**src/rtl/genram.sv**
```systemverilog
// genram: byte-addressable RAM. The read port is pin-compatible with genrom;
// a valid/ready store port writes 1..2**EXTRA bytes little-endian.
// Build option GENRAM_WIDE_WRITE_EN: write all bytes of a store on the
// acceptance edge instead of one byte per cycle.
module genram #(
  parameter int AW    = 4,
  parameter int DW    = 8,
  parameter int EXTRA = 4
) (
  input  logic                    clk,
  input  logic                    reset,
  input  logic [AW:0]             addr,
  input  logic [EXTRA-1:0]        extra,
  input  logic [AW:0]             lower_bound,
  input  logic [AW:0]             upper_bound,
  output logic [(2**EXTRA)*8-1:0] data,
  output logic                    error,
  input  logic                    wr_valid,
  output logic                    wr_ready,
  input  logic [AW:0]             wr_addr,
  input  logic [EXTRA-1:0]        wr_extra,
  input  logic [(2**EXTRA)*8-1:0] wr_data,
  output logic                    wr_done,
  output logic                    wr_error
);

  localparam int AB    = AW + 1;
  localparam int DEPTH = 2 ** AB;
  localparam int NB    = 2 ** EXTRA;
  localparam int BW    = NB * 8;

  typedef enum logic [1:0] {
    IDLE,
    BUSY,
    DONE
  } state_t;

  state_t           state_q, state_d;
  logic [DW-1:0]    mem [DEPTH];
  logic             accept;
  logic             wr_oob;
  logic             err_q;
  logic [BW-1:0]    rd_data_d;
  logic             rd_err_d;

`ifndef GENRAM_WIDE_WRITE_EN
  logic [AW:0]      wa_q;
  logic [EXTRA-1:0] wx_q;
  logic [BW-1:0]    wd_q;
  logic [EXTRA-1:0] cnt_q;
  logic [DW-1:0]    wr_byte;
`endif

  // Last byte is computed wide enough that addr+extra never wraps.
  function automatic logic out_of_bounds(input logic [AW:0]      a,
                                         input logic [EXTRA-1:0] x,
                                         input logic [AW:0]      lb,
                                         input logic [AW:0]      ub);
    logic [31:0] last;
    last = 32'(a) + 32'(x);
    return (a < lb) || (last > 32'(ub)) || (last >= 32'(DEPTH));
  endfunction

  assign accept   = wr_valid && wr_ready;
  assign wr_oob   = out_of_bounds(wr_addr, wr_extra, lower_bound, upper_bound);
  assign wr_ready = (state_q == IDLE) && !reset;
  assign wr_done  = (state_q == DONE) && !reset;
  assign wr_error = (state_q == DONE) && err_q && !reset;

  // Read path: bounds check and byte gather, registered below.
  always_comb begin
    rd_err_d  = out_of_bounds(addr, extra, lower_bound, upper_bound);
    rd_data_d = '0;
    if (!rd_err_d) begin
      for (int unsigned i = 0; i < NB; i++) begin
        if (EXTRA'(i) <= extra) begin
          rd_data_d[i*DW +: DW] = mem[addr + AB'(i)];
        end
      end
    end
  end

  // Read output register, one cycle of latency.
  always_ff @(posedge clk) begin
    if (reset) begin
      data  <= '0;
      error <= 1'b0;
    end else begin
      data  <= rd_data_d;
      error <= rd_err_d;
    end
  end

  // Store FSM next-state logic.
  always_comb begin
    state_d = state_q;
    case (state_q)
      IDLE: begin
        if (accept) begin
`ifdef GENRAM_WIDE_WRITE_EN
          state_d = DONE;
`else
          state_d = wr_oob ? DONE : BUSY;
`endif
        end
      end
`ifndef GENRAM_WIDE_WRITE_EN
      BUSY: begin
        if (cnt_q == wx_q) begin
          state_d = DONE;
        end
      end
`endif
      DONE:    state_d = IDLE;
      default: state_d = IDLE;
    endcase
  end

  // Store FSM state and latched error flag.
  always_ff @(posedge clk) begin
    if (reset) begin
      state_q <= IDLE;
      err_q   <= 1'b0;
    end else begin
      state_q <= state_d;
      if (accept) begin
        err_q <= wr_oob;
      end
    end
  end

`ifdef GENRAM_WIDE_WRITE_EN
  // Whole store lands on the acceptance edge.
  always_ff @(posedge clk) begin
    if (accept && !wr_oob) begin
      for (int unsigned i = 0; i < NB; i++) begin
        if (EXTRA'(i) <= wr_extra) begin
          mem[wr_addr + AB'(i)] <= wr_data[i*DW +: DW];
        end
      end
    end
  end
`else
  // Request latch and byte counter; the request is held for the whole store.
  always_ff @(posedge clk) begin
    if (reset) begin
      cnt_q <= '0;
    end else if (accept) begin
      wa_q  <= wr_addr;
      wx_q  <= wr_extra;
      wd_q  <= wr_data;
      cnt_q <= '0;
    end else if (state_q == BUSY) begin
      cnt_q <= cnt_q + 1'b1;
    end
  end

  // Select the byte of the latched value that the counter points at.
  always_comb begin
    wr_byte = '0;
    for (int unsigned i = 0; i < NB; i++) begin
      if (cnt_q == EXTRA'(i)) begin
        wr_byte = wd_q[i*DW +: DW];
      end
    end
  end

  // One byte per BUSY cycle; reset mid-store stops further writes.
  always_ff @(posedge clk) begin
    if ((state_q == BUSY) && !reset) begin
      mem[wa_q + AB'(cnt_q)] <= wr_byte;
    end
  end
`endif

endmodule
```
**config.mk**
```make
export PLATFORM = asap7
export DESIGN_NAME = genram
export DESIGN_NICKNAME = d
export VERILOG_FILES = /design/src/rtl/genram.sv
export SDC_FILE = /design/constraint.sdc
export NUM_CORES = 1
export LEC_CHECK = 0
export ABC_AREA = 1
export BUFFER_PORTS_ARGS = -buffer_cell BUFx2_ASAP7_75t_R
export CAP_MARGIN = 20
export CELL_PAD_IN_SITES_DETAIL_PLACEMENT = 1
export CELL_PAD_IN_SITES_GLOBAL_PLACEMENT = 1
export CORE_ASPECT_RATIO = 0.6
export CORE_MARGIN = 0.5
export CORE_UTILIZATION = 51
export CORNER = BC
export CTS_CLUSTER_SIZE = 25
export DETAILED_ROUTE_END_ITERATION = 6
export GPL_ROUTABILITY_DRIVEN = 1
export PLACE_DENSITY = 0.86
export SLEW_MARGIN = 20
export SYNTH_ARGS = -nofsm -noshare
export SYNTH_HDL_FRONTEND = slang
export SYNTH_SLANG_ARGS = --single-unit
```
**constraint.sdc**
```tcl
# times in ps, capacitances in fF
create_clock -name clk -period 800 [get_ports clk]
set_input_delay 80 -clock clk [delete_from_list [all_inputs] [get_ports clk]]
set_output_delay 80 -clock clk [all_outputs]
set_load 2 [all_outputs]
```
=== Word level (Yosys, flattened, before mapping) ===
Memories as Yosys holds them, arrays and structs flattened. A register that Yosys moved wholly into a read port is not among the register bits.
Index checks and enable logic that the tools add are counted.

* Register bits: 145
* RAM bits: 256
* Input bits: 159
* Output and inout bits: 132
* Memories kept: 1

* Add/subtract/negate cells: 19
* Magnitude comparators: 21
* Equal/unequal tests: 20
* Multiplexer cells: 22
* Bitwise gates (word level): 16
* Reductions and logical operators: 32

{| class="wikitable"
|+ Memories
! memory !! depth !! bits a word !! rd ports !! clocked after Yosys merged registers in !! write ports !! RTL line !! RTL
|-
| mem || 32 || 8 || 16 || 16 || 1 || 39 || <nowiki>logic [DW-1:0] mem [DEPTH];</nowiki>
|}

{| class="wikitable"
|+ Operators by type and width
! operator !! number
|-
| 8-bit two-way mux || 16
|-
| 3-bit OR reduction || 15
|-
| 5-bit by 4-bit adder with 5-bit output, second input constant || 8
|-
| 4-bit equality test, second input constant || 8
|-
| 4-bit less-or-equal comparator, first input constant || 8
|-
| 5-bit by 3-bit adder with 5-bit output, second input constant || 4
|-
| 4-bit by 3-bit equality test with 1-bit output, second input constant || 4
|-
| 3-bit by 4-bit less-or-equal comparator with 1-bit output, first input constant || 4
|-
| 1-bit NOT || 16
|-
| 5-bit by 4-bit adder with 6-bit output || 2
|-
| 6-bit greater-or-equal comparator, second input constant || 2
|-
| 6-bit by 5-bit greater-than comparator with 1-bit output || 2
|-
| 5-bit by 2-bit adder with 5-bit output, second input constant || 2
|-
| 5-bit less-than comparator || 2
|-
| 4-bit by 2-bit equality test with 1-bit output, second input constant || 2
|-
| 2-bit by 4-bit less-or-equal comparator with 1-bit output, first input constant || 2
|-
| 1-bit logical AND || 6
|-
| 2-bit two-way mux || 3
|-
| 5-bit by 1-bit adder with 5-bit output, second input constant || 1
|-
| 5-bit by 4-bit adder with 5-bit output || 1
|-
| 4-bit by 1-bit adder with 4-bit output, second input constant || 1
|-
| 4-bit by 1-bit equality test with 1-bit output, second input constant || 1
|-
| 4-bit equality test || 1
|-
| 1-bit by 4-bit less-or-equal comparator with 1-bit output, first input constant || 1
|-
| 11 further kinds || 18
|}

=== Longest topological paths before layout ===
Gate-level depths: netlist of the first run.

* Depth in word-level cells: 17
* Gate-level depth with buffers: 17
* Mapped depth without buffers: 15

=== Worst setup path after synthesis of the first run ===
Ideal clock, no wire load.

* Path type: input -> register
* From: input port addr[1]
* To: register data[16], read port of mem
* Setup time: 11.1 ps
* Arrival time: 422.9 ps
* Data required time: 788.9 ps
* Path slack: 366.0 ps
* Stages: 16
* Path buffers: 3
* Cell sequence: INVx1 -> BUFx2 -> BUFx2 -> FAx1 -> INVx1 -> FAx1 -> INVx1 -> FAx1 -> NOR2x1 -> AO21x1 -> AOI21x1 -> NOR3x2 -> INVx2 -> AO21x1 -> BUFx3 -> NOR2x1

* Longest elaborated chain between the ends: 5
* Elaborated cells between the ends (all ways): 8

{| class="wikitable"
|+ Ends and longest elaborated chain
! element !! RTL line !! RTL
|-
| start, declared || 12 || <nowiki>input logic [AW:0] addr,</nowiki>
|-
| 5-bit by 4-bit adder with 6-bit output || 60 || <nowiki>last = 32'(a) + 32'(x);</nowiki>
|-
| 6-bit by 5-bit greater-than comparator with 1-bit output || 61 || <nowiki>return (a < lb) || (last > 32'(ub)) || (last >= 32'(DEPTH));</nowiki>
|-
| 1-bit logical OR (2 in series) || 61 ||
|-
| 3-bit OR reduction (no line) || -- ||
|-
| end, declared || 16 || <nowiki>output logic [(2**EXTRA)*8-1:0] data,</nowiki>
|}

Several ways; a longest one is shown, not always the timed one.
A chain may end at the register's enable or synchronous reset.

=== Final worst setup path of the first run ===
* From: input port addr[1]
* To: register data[82], read port of mem

Same word-level chain as after synthesis.

==> results.py, run 1 <==
metrics = {
    "run_status": {
        "status": "finished, final reports clean",
    },
    "floorplanning": {
        "die_w_um": 44.5,
        "core-area_um2": 1130,
        "initial_core_util_pct": 51.4,
        "ioPinCount": 291,
        "row_count": 96,
        "die_y_um": 27.1,
        "dieArea_um2": 1200,
    },
    "timing": {
        "rsz0062_at_grt": "false",
        "tightest_slew_ps": 312,
        "slew_violations": 0,
        "finalCriticalPeriod_ps": 540,
        "finalHoldViolCount": 0,
        "setup_viol": 0,
        "max_slew_margin_pct": 2.50,
        "setup_tns_ps": 0,
        "fin_skew_ps": 14.0,
        "max_freq_mhz": 1850,
        "whs_ps": 13.3,
        "fin_crit_sh_pct": 67.5,
    },
    "route": {
        "wl_m4_um": 4060,
        "drc": 0,
        "drt-total-wl_um": 20000,
        "wl_m2_um": 7170,
        "vias": 46940,
        "viasPerCell": 8.94,
        "wl_m3_um": 8240,
        "wire_per_inst_um": 3.82,
        "drt-initial-drc-count": 975,
        "first_pass_iters": 6,
        "ant_nets": 0,
    },
    "clock_network": {
        "cts_tree": "done",
        "h-tree-depth": 1,
        "cts_buffers": 27,
        "cts-root-buf": "BUFx16f",
        "post-cts-setup-buffer-count": 0,
        "cts_hold_buf": 0,
        "cts_resized": 0,
        "clock_path_buffers": 3,
        "cts.sink_count": 529,
        "clk_pin_slew_ps": 16,
        "clkLatencyLatePin_ps": 78,
    },
    "worst_setup_path": {
        "critPathMaxFanout": 51,
        "crit_buf_inv": 4,
        "crit_path_start_kind": "input pin",
        "crit_required_ps": 856,
        "crit_path_end_kind": "register",
        "cp_cell_sequence": "BUFx4 > INVx3 > NAND2x1 > NAND2x2 > INVx2 > BUFx3 > AOI21x1 > OAI21x1 > AOI21x1 > NOR2x1 > NOR2x1",
        "critPathArrivalTime_ps": 596,
        "critPathMaxStageDelay_ps": 97,
        "critPathKind": "in -> reg",
        "slowest_stage": "INVx2",
        "crit_family": "buffers and inverters",
    },
    "synthesis": {
        "synth_cell_types": 32,
        "yosys.area.top_type": "DFFHQNx1",
        "yosysWarnings": 1,
        "ys_ff_latch": 529,
        "synthArstFlopShare_pct": 0,
        "synth.cell_area_um2": 578,
        "synthDominantCellAreaShare_pct": 26.7,
        "ys.flop_type": "DFFHQNx1",
        "ys_seq_area_share_pct": 26.7,
        "synth_area_leaders": "DFFHQNx1, AOI21x1, OAI21x1, NOR2x1, OA21x2",
        "synth_nets": 5117,
        "syn_avg_cell_area_um2": 0.117,
        "syn-instance-count": 4949,
    },
    "final_layout": {
        "n_antenna_cell": 0,
        "drive_gt1_share_pct": 19.1,
        "fillers": 8035,
        "final_cell_area_um2": 601,
        "final_common_cell": "AOI21x1",
        "final_cell_mix": "AOI21x1, NOR2x1, OAI21x1",
        "syn2layout_area_growth_pct": 3.96,
        "nNetsFinal": 5160,
        "post-route-util_pct": 53.4,
    },
    "placement": {
        "placed_area_um2": 586,
        "dp_hpwl_um": 16200,
        "portBuffers": 290,
        "gp_congestion": 0.720,
    },
    "global_route": {
        "grt_pass1_wl_um": 27700,
        "grt_pass1_vias": 41157,
        "grt_start_max_net_pins": 89,
        "track_usage_pct": 19.4,
        "grt.overflow.total": 0,
    },
    "run": {
        "cap_violations": 0,
    },
    "power": {
        "power.leakage_nw": 362,
        "peakVddDrop_mv": 4.80,
        "p_per_area_nw_per_um2": 5500,
    },
    "worst_hold_path": {
        "hp-class": "in -> reg",
    },
}
==> cell type report <==
class                   count  area (µm²)  area share, %
flip-flops and latches    529         154           25.7
repair buffers            349        27.8           4.62
clock buffers              38        13.6           2.26
well taps                 241        7.03           1.17
inverters                 388        17.2           2.86
multi-input cells        3697         380           63.2
clock inverters             7        1.50          0.250
==> report_power, final <==
part / internal [W] / leakage [nW] / switching [W] / total [W]
Sequential: 0.00116 / 80.7 / 0.0000848 / 0.00125
Clock: 0.000518 / 14.7 / 0.000389 / 0.000906
Combinational: 0.000408 / 266 / 0.000743 / 0.00115
Total: 0.00209 / 362 / 0.00122 / 0.00330
==> synthesized netlist by cell type, types with 7 or more instances <==
| cell type | number |
|---|---|
| AOI21x1 | 925 |
| OAI22x1 | 10 |
| NAND2x1 | 334 |
| INVx1 | 381 |
| BUFx6f | 17 |
| AND3x1 | 51 |
| NOR3x1 | 18 |
| BUFx3 | 79 |
| DFFHQNx1 | 529 |
| OA21x2 | 320 |
| NOR2x1 | 837 |
| BUFx2 | 229 |
| OR4x1 | 12 |
| OAI21x1 | 632 |
| FAx1 | 9 |
| AND2x2 | 199 |
| XOR2x2 | 19 |
| INVx2 | 7 |
| AO21x1 | 308 |
==> state kept, by name, indices dropped and copies added, names as in the netlist <==
name	count
err_q	1
cnt_q	4
wd_q	128
mem	256
wa_q	5
data	128
error	1
state_q	2
wx_q	4
==> layer usage <==
metal | vias to the layer above | GRT usage, % | share of wire, %
M5 | 32 | 2.46 | 2.4
M4 | 476 | 13.6 | 20
M3 | 3983 | 33.1 | 41
M6 | 0 | 0.577 | 0.53
M2 | 25922 | 46.3 | 36
M7 | - | 0 | 0
M1 | 16527 | - | -
==> stage by stage <==
| stage | total power, W | instances | worst slack [ps] |
|---|---|---|---|
| global route | 0.00335 | 5249 | 255 |
| floorplan | 0.00220 | 4949 | 366 |
| global placement | 0.00238 | 5199 | 226 |
| finish | 0.00330 | 5249 | 260 |
| detailed placement | 0.00239 | 5203 | 215 |
| CTS | 0.00327 | 5248 | 296 |
==> kinds of logic (layout without fill, tap and decap cells) <==
group | count (synthesis) | in the layout | share of synthesized area, %
AND/OR/NAND/NOR | 1460 | 1460 | 22.5
buffers and inverters | 723 | 782 | 7.65
adder cells (fa/ha/maj) | 9 | 9 | 0.318
XOR/XNOR | 23 | 23 | 0.638
flip-flops | 529 | 529 | 26.7
AO/OA/AOI/OAI | 2205 | 2205 | 42.2
==> worst paths after layout <==
check | endpoint | cells after the start | slack, ps | from
setup / recovery | data[82] | 11 | 260 | addr[1]
hold / removal | wd_q[40] | 2 | 13 | wr_data[40]
setup reg to reg | mem[21][0] | 11 | 367 | cnt_q[1]
hold reg to reg | wd_q[33] | 2 | 46 | wd_q[33]
(Power assumes the default switching activity.)
==> inputs of run 2 (changes only) <==
--- a/config.mk
+++ b/config.mk
@@ -12,12 +12,12 @@
 export CELL_PAD_IN_SITES_GLOBAL_PLACEMENT = 1
 export CORE_ASPECT_RATIO = 0.6
 export CORE_MARGIN = 0.5
-export CORE_UTILIZATION = 51
+export CORE_UTILIZATION = 44
 export CORNER = BC
 export CTS_CLUSTER_SIZE = 25
 export DETAILED_ROUTE_END_ITERATION = 6
 export GPL_ROUTABILITY_DRIVEN = 1
-export PLACE_DENSITY = 0.86
+export PLACE_DENSITY = 0.79
 export SLEW_MARGIN = 20
 export SYNTH_ARGS = -nofsm -noshare
 export SYNTH_HDL_FRONTEND = slang
==> constraint.sdc (replaced) <==
# times in ps, capacitances in fF
create_clock -name clk -period 478 [get_ports clk]
set_input_delay 47.8 -clock clk [delete_from_list [all_inputs] [get_ports clk]]
set_output_delay 47.8 -clock clk [all_outputs]
set_load 2 [all_outputs]
==> run 2 against run 1 <==
Net effect: clock skew shrank 0.32 ps; global-route usage down 1.6 points; cell count is 7.2% higher; critical endpoint is now mem[21][7]; largest cell class unchanged.
==> results.py, run 2 (same netlist as run 1, synthesis figures left out) <==
metrics = {
    "route": {
        "wire_per_inst_um": 3.76,
        "viasPerCell": 8.68,
        "drt-initial-drc-count": 800,
        "vias": 48849,
        "first_pass_iters": 5,
        "ant_nets": 0,
        "drc": 0,
        "drt-total-wl_um": 21100,
    },
    "global_route": {
        "grt.overflow.total": 0,
        "use_m3_pct": 32.1,
        "use_m2_pct": 40.8,
        "grt_start_max_net_pins": 91,
        "m4_usage_pct": 11.2,
        "grt-busiest-layer": "M2",
        "grt_pass1_vias": 43874,
        "grt_pass1_wl_um": 29200,
        "track_usage_pct": 17.7,
    },
    "final_layout": {
        "fillers": 8876,
        "regMostFlops": "mem",
        "n_antenna_cell": 0,
        "drive_gt1_share_pct": 24.6,
        "final_cell_mix": "AOI21x1, NOR2x1, OAI21x1",
        "reg_top3": "mem (256), data (128), wd_q (128)",
        "multi_input_area_um2": 380,
        "syn2layout_area_growth_pct": 8.75,
        "final_cell_area_um2": 629,
        "fin_cells": 5629,
        "final_common_cell": "AOI21x1",
        "seq_area_um2": 154,
        "nNetsFinal": 5527,
        "largest_reg_flops": 256,
    },
    "run_status": {
        "status": "finished, final reports clean",
    },
    "worst_setup_path": {
        "critPathArrivalTime_ps": 472,
        "critPathKind": "reg -> reg",
        "crit_required_ps": 530,
        "crit_path_start_kind": "register",
        "critPathMaxFanout": 9,
        "crit_path_end_kind": "register",
    },
    "floorplanning": {
        "die_w_um": 47.8,
        "core-area_um2": 1300,
        "die_y_um": 29.1,
        "dieArea_um2": 1390,
        "row_count": 103,
        "ioPinCount": 291,
        "initial_core_util_pct": 44.5,
    },
    "clock_network": {
        "cts_buffers": 26,
        "cts-root-buf": "BUFx16f",
        "h-tree-depth": 1,
        "cts_resized": 0,
        "clock_path_buffers": 3,
        "clk_pin_slew_ps": 19,
        "post-cts-setup-buffer-count": 0,
        "cts_tree": "done",
        "cts.sink_count": 529,
        "clkLatencyLatePin_ps": 76,
    },
    "placement": {
        "dp_hpwl_um": 16500,
        "gp_congestion": 0.727,
        "portBuffers": 290,
        "pre_cts_slack_ps": 45.9,
        "placed_area_um2": 592,
        "place_inst": 5274,
    },
    "power": {
        "power.leakage_nw": 379,
        "pwr-share-seq_pct": 37.6,
        "comb_power_share_pct": 36.4,
        "p_per_area_nw_per_um2": 8850,
        "sw_frac_of_total_pct": 37.0,
        "clockPowerShare_pct": 26.0,
        "p_sw_w": 0.00206,
        "peakVddDrop_mv": 4.97,
        "p_int_w": 0.00351,
    },
    "timing": {
        "finalCriticalPeriod_ps": 421,
        "fin_skew_ps": 13.7,
        "max_freq_mhz": 2380,
        "tightest_slew_ps": 278,
        "setup_ws_ps": 57.4,
        "setup_tns_ps": 0,
        "setup_viol": 0,
        "fin_crit_sh_pct": 88.0,
        "slew_violations": 0,
        "rsz0062_at_grt": "false",
        "finalHoldViolCount": 0,
        "max_slew_margin_pct": 13.0,
    },
    "worst_hold_path": {
        "hp-class": "in -> reg",
    },
    "run": {
        "cap_violations": 0,
    },
}
[run 2: cell types whose count changed in the layout (fill, tap and decap cells not counted), sizes merged]
cell	previous run	this run
BUF	387	753
CKINVDC	3	2
INV	392	390
[run 2: routing by layer]
metal,wire length [µm],vias up
M2,7480,27251
M3,9170,3820
M6,162,0
M7,0,-
M5,516,36
M4,3820,483
M1,-,17259
[run 2: stage by stage]
step           total power [W]  utilization (%)  hold WS (ps)
3_5_place_dp           0.00402             45.6          44.8
5_1_grt                0.00565             48.4          5.52
4_1_cts                0.00548             48.4         0.371
6_report               0.00557             48.4          9.23
2_1_floorplan          0.00368                -          43.4
3_3_place_gp           0.00399             45.5          44.7
[run 2: what timing repair did]
action / 4_1_cts / 5_1_grt
hold buffers: 314 / 0
hold endpoints to repair: 142 / 0
setup endpoints to repair: 0 / 0
[run 2: power groups by stage]
stage,sequential [W],combinational [W],clock (W)
after floorplan,0.00212,0.00156,0
after global placement,0.00214,0.00185,0
after detailed placement,0.00214,0.00187,0
after CTS,0.00209,0.00196,0.00143
after global routing,0.00210,0.00207,0.00148
final,0.00209,0.00203,0.00145
[run 2: layout make-up]
class,instances,share of cell area (%)
Inverter,388,2.73
Clock buffer,36,2.08
Clock inverter,4,0.130
Timing Repair Buffer,717,8.93
Tap cell,258,1.20
Multi-Input combinational cell,3697,60.4
Sequential cell,529,24.5
[run 2: worst paths after layout]
path	from	cells after the start	slack [ps]	to
setup / recovery	cnt_q[1]	11	57	mem[21][7]
hold / removal	reset	4	9	state_q[0]
setup reg to reg	cnt_q[1]	11	57	mem[21][7]
hold reg to reg	wd_q[70]	2	46	wd_q[70]
[run 2: worst max-delay path, stage by stage, from the launching register on]
cell      delay (ps)
DFFHQNx1          65
INVx2             20
FAx1              22
INVx1             12
FAx1              22
FAx1              79
INVx1             31
AND3x1            40
AND2x2            39
INVx1             29
AND2x2            25
AOI21x1            8
==> inputs of run 3 (changes only) <==
--- a/config.mk
+++ b/config.mk
@@ -18,6 +18,7 @@
 export DETAILED_ROUTE_END_ITERATION = 6
 export GPL_ROUTABILITY_DRIVEN = 1
 export PLACE_DENSITY = 0.79
+export REMOVE_ABC_BUFFERS = 1
 export SLEW_MARGIN = 20
 export SYNTH_ARGS = -nofsm -noshare
 export SYNTH_HDL_FRONTEND = slang
==> run 3 against run 2 <==
Net effect: register-to-register slack better by 45 ps; largest power group unchanged; clock power is 5% higher; core utilization is 0.10 points higher; fmax is 12% higher; routed wire length is 0.70% higher; largest cell class unchanged; cell count is 0.18% higher; critical endpoint is now mem[8][2]; critical path type unchanged.
==> results.py, run 3 (same netlist as run 1, synthesis figures left out) <==
metrics = {
    "final_layout": {
        "reg_top3": "mem (256), data (128), wd_q (128)",
        "syn2layout_area_growth_pct": 8.98,
        "fin_cells": 5639,
        "drive_gt1_share_pct": 24.7,
        "n_antenna_cell": 0,
        "final_common_cell": "AOI21x1",
        "seq_area_um2": 154,
        "final_cell_mix": "AOI21x1, NOR2x1, OAI21x1",
        "nNetsFinal": 5530,
        "multi_input_area_um2": 380,
        "largest_reg_flops": 256,
        "regMostFlops": "mem",
        "fillers": 8886,
    },
    "route": {
        "vias": 49267,
        "drc": 0,
        "drt-total-wl_um": 21300,
        "viasPerCell": 8.74,
        "first_pass_iters": 4,
        "ant_nets": 0,
        "drt-initial-drc-count": 966,
        "wire_per_inst_um": 3.78,
    },
    "clock_network": {
        "cts-root-buf": "BUFx16f",
        "clock_path_buffers": 3,
        "cts_resized": 0,
        "h-tree-depth": 1,
        "clkLatencyLatePin_ps": 76,
        "cts_tree": "done",
        "cts_buffers": 27,
        "clk_pin_slew_ps": 19,
        "cts.sink_count": 529,
    },
    "worst_setup_path": {
        "critPathMaxFanout": 15,
        "cpMostUsedCell": "NAND2x1",
        "critPathArrivalTime_ps": 442,
        "critPathMaxStageDelay_ps": 70,
        "slowest_stage": "DFFHQNx1",
        "cp_cell_sequence": "NOR2x1 > NAND2x1 > OA21x2 > NAND2x1 > NOR2x1 > NAND2x1 > AOI21x1 > BUFx3 > AOI21x1",
        "crit_required_ps": 545,
        "crit_path_end_kind": "register",
        "crit_path_start_kind": "register",
        "critPathKind": "reg -> reg",
    },
    "placement": {
        "place_inst": 5264,
        "gp_congestion": 0.709,
        "dp_hpwl_um": 16600,
        "portBuffers": 290,
    },
    "power": {
        "p_per_area_nw_per_um2": 8950,
        "peakVddDrop_mv": 4.58,
        "power.leakage_nw": 380,
    },
    "global_route": {
        "track_usage_pct": 17.9,
        "grt.overflow.total": 0,
        "grt_start_max_net_pins": 89,
        "grt_pass1_wl_um": 29500,
        "grt_pass1_vias": 43837,
    },
    "timing": {
        "setup_tns_ps": 0,
        "finalHoldViolCount": 0,
        "slew_violations": 0,
        "fin_crit_sh_pct": 78.5,
        "fin_skew_ps": 11.2,
        "max_slew_margin_pct": 13.6,
        "rsz0062_at_grt": "false",
        "tightest_slew_ps": 277,
        "finalCriticalPeriod_ps": 375,
        "setup_viol": 0,
        "max_freq_mhz": 2660,
    },
    "run_status": {
        "status": "finished, final reports clean",
    },
    "floorplanning": {
        "die_w_um": 47.8,
        "initial_core_util_pct": 44.5,
        "dieArea_um2": 1390,
        "ioPinCount": 291,
        "die_y_um": 29.1,
        "row_count": 103,
        "core-area_um2": 1300,
    },
    "run": {
        "cap_violations": 0,
    },
    "worst_hold_path": {
        "hp-class": "in -> reg",
    },
}
## run 3: routing by layer
metal  GRT usage (%)  up-vias  routed length [µm]
M1                 -    17270                   -
M2              42.6    27352                7610
M3              31.4     4046                8950
M4              11.0      525                3990
M5              2.97       56                 622
M6             0.443       18                  69
M7             0.373        -                  56
## run 3: worst paths after layout
| path | startpoint | end | slack (ps) | depth (start not counted) |
|---|---|---|---|---|
| worst min-delay path | wr_data[73] | wd_q[73] | 8 | 4 |
| worst max register to register | cnt_q[3] | mem[8][2] | 103 | 9 |
| worst max-delay path | cnt_q[3] | mem[8][2] | 103 | 9 |
| worst min register to register | wd_q[24] | wd_q[24] | 45 | 2 |
## run 3: critical path, delay by kind of cell (launching register included)
family	cells	cell delay, ps
buffers and inverters	1	37
AOI/OAI and AO/OA	3	80
and+or+nand+nor	5	147
DFF	1	70
## run 3: through the flow
| stage | setup slack, ps | power [W] | hold slack, ps | instance area [µm²] | util (%) |
|---|---|---|---|---|---|
| 2_1_floorplan | -793 | 0.00391 | 42.5 | 551 | - |
| 3_3_place_gp | 60.0 | 0.00400 | 44.4 | 591 | 45.5 |
| 3_5_place_dp | 59.2 | 0.00402 | 44.8 | 591 | 45.5 |
| 4_1_cts | 111 | 0.00556 | 0.0242 | 629 | 48.4 |
| 5_1_grt | 97.4 | 0.00573 | 4.01 | 630 | 48.5 |
| 6_report | 103 | 0.00564 | 8.02 | 630 | 48.5 |
## run 3: cell type report
class	count	share of cell area [%]
Multi-Input combinational cell	3697	60.3
Sequential cell	529	24.5
Timing Repair Buffer	719	8.99
Clock inverter	8	0.160
Tap cell	258	1.19
Inverter	388	2.73
Clock buffer	40	2.18
## run 3: what timing repair did
item,CTS,global route
setup buffers,0,0
hold endpoints to repair,139,0
hold buffers,324,0
## run 3: report_power, final
group / internal (W) / switching [W] / total [W]
clock: 0.000865 / 0.000656 / 0.00152
sequential: 0.00194 / 0.000141 / 0.00208
combinational: 0.000744 / 0.00129 / 0.00204
total: 0.00355 / 0.00209 / 0.00564
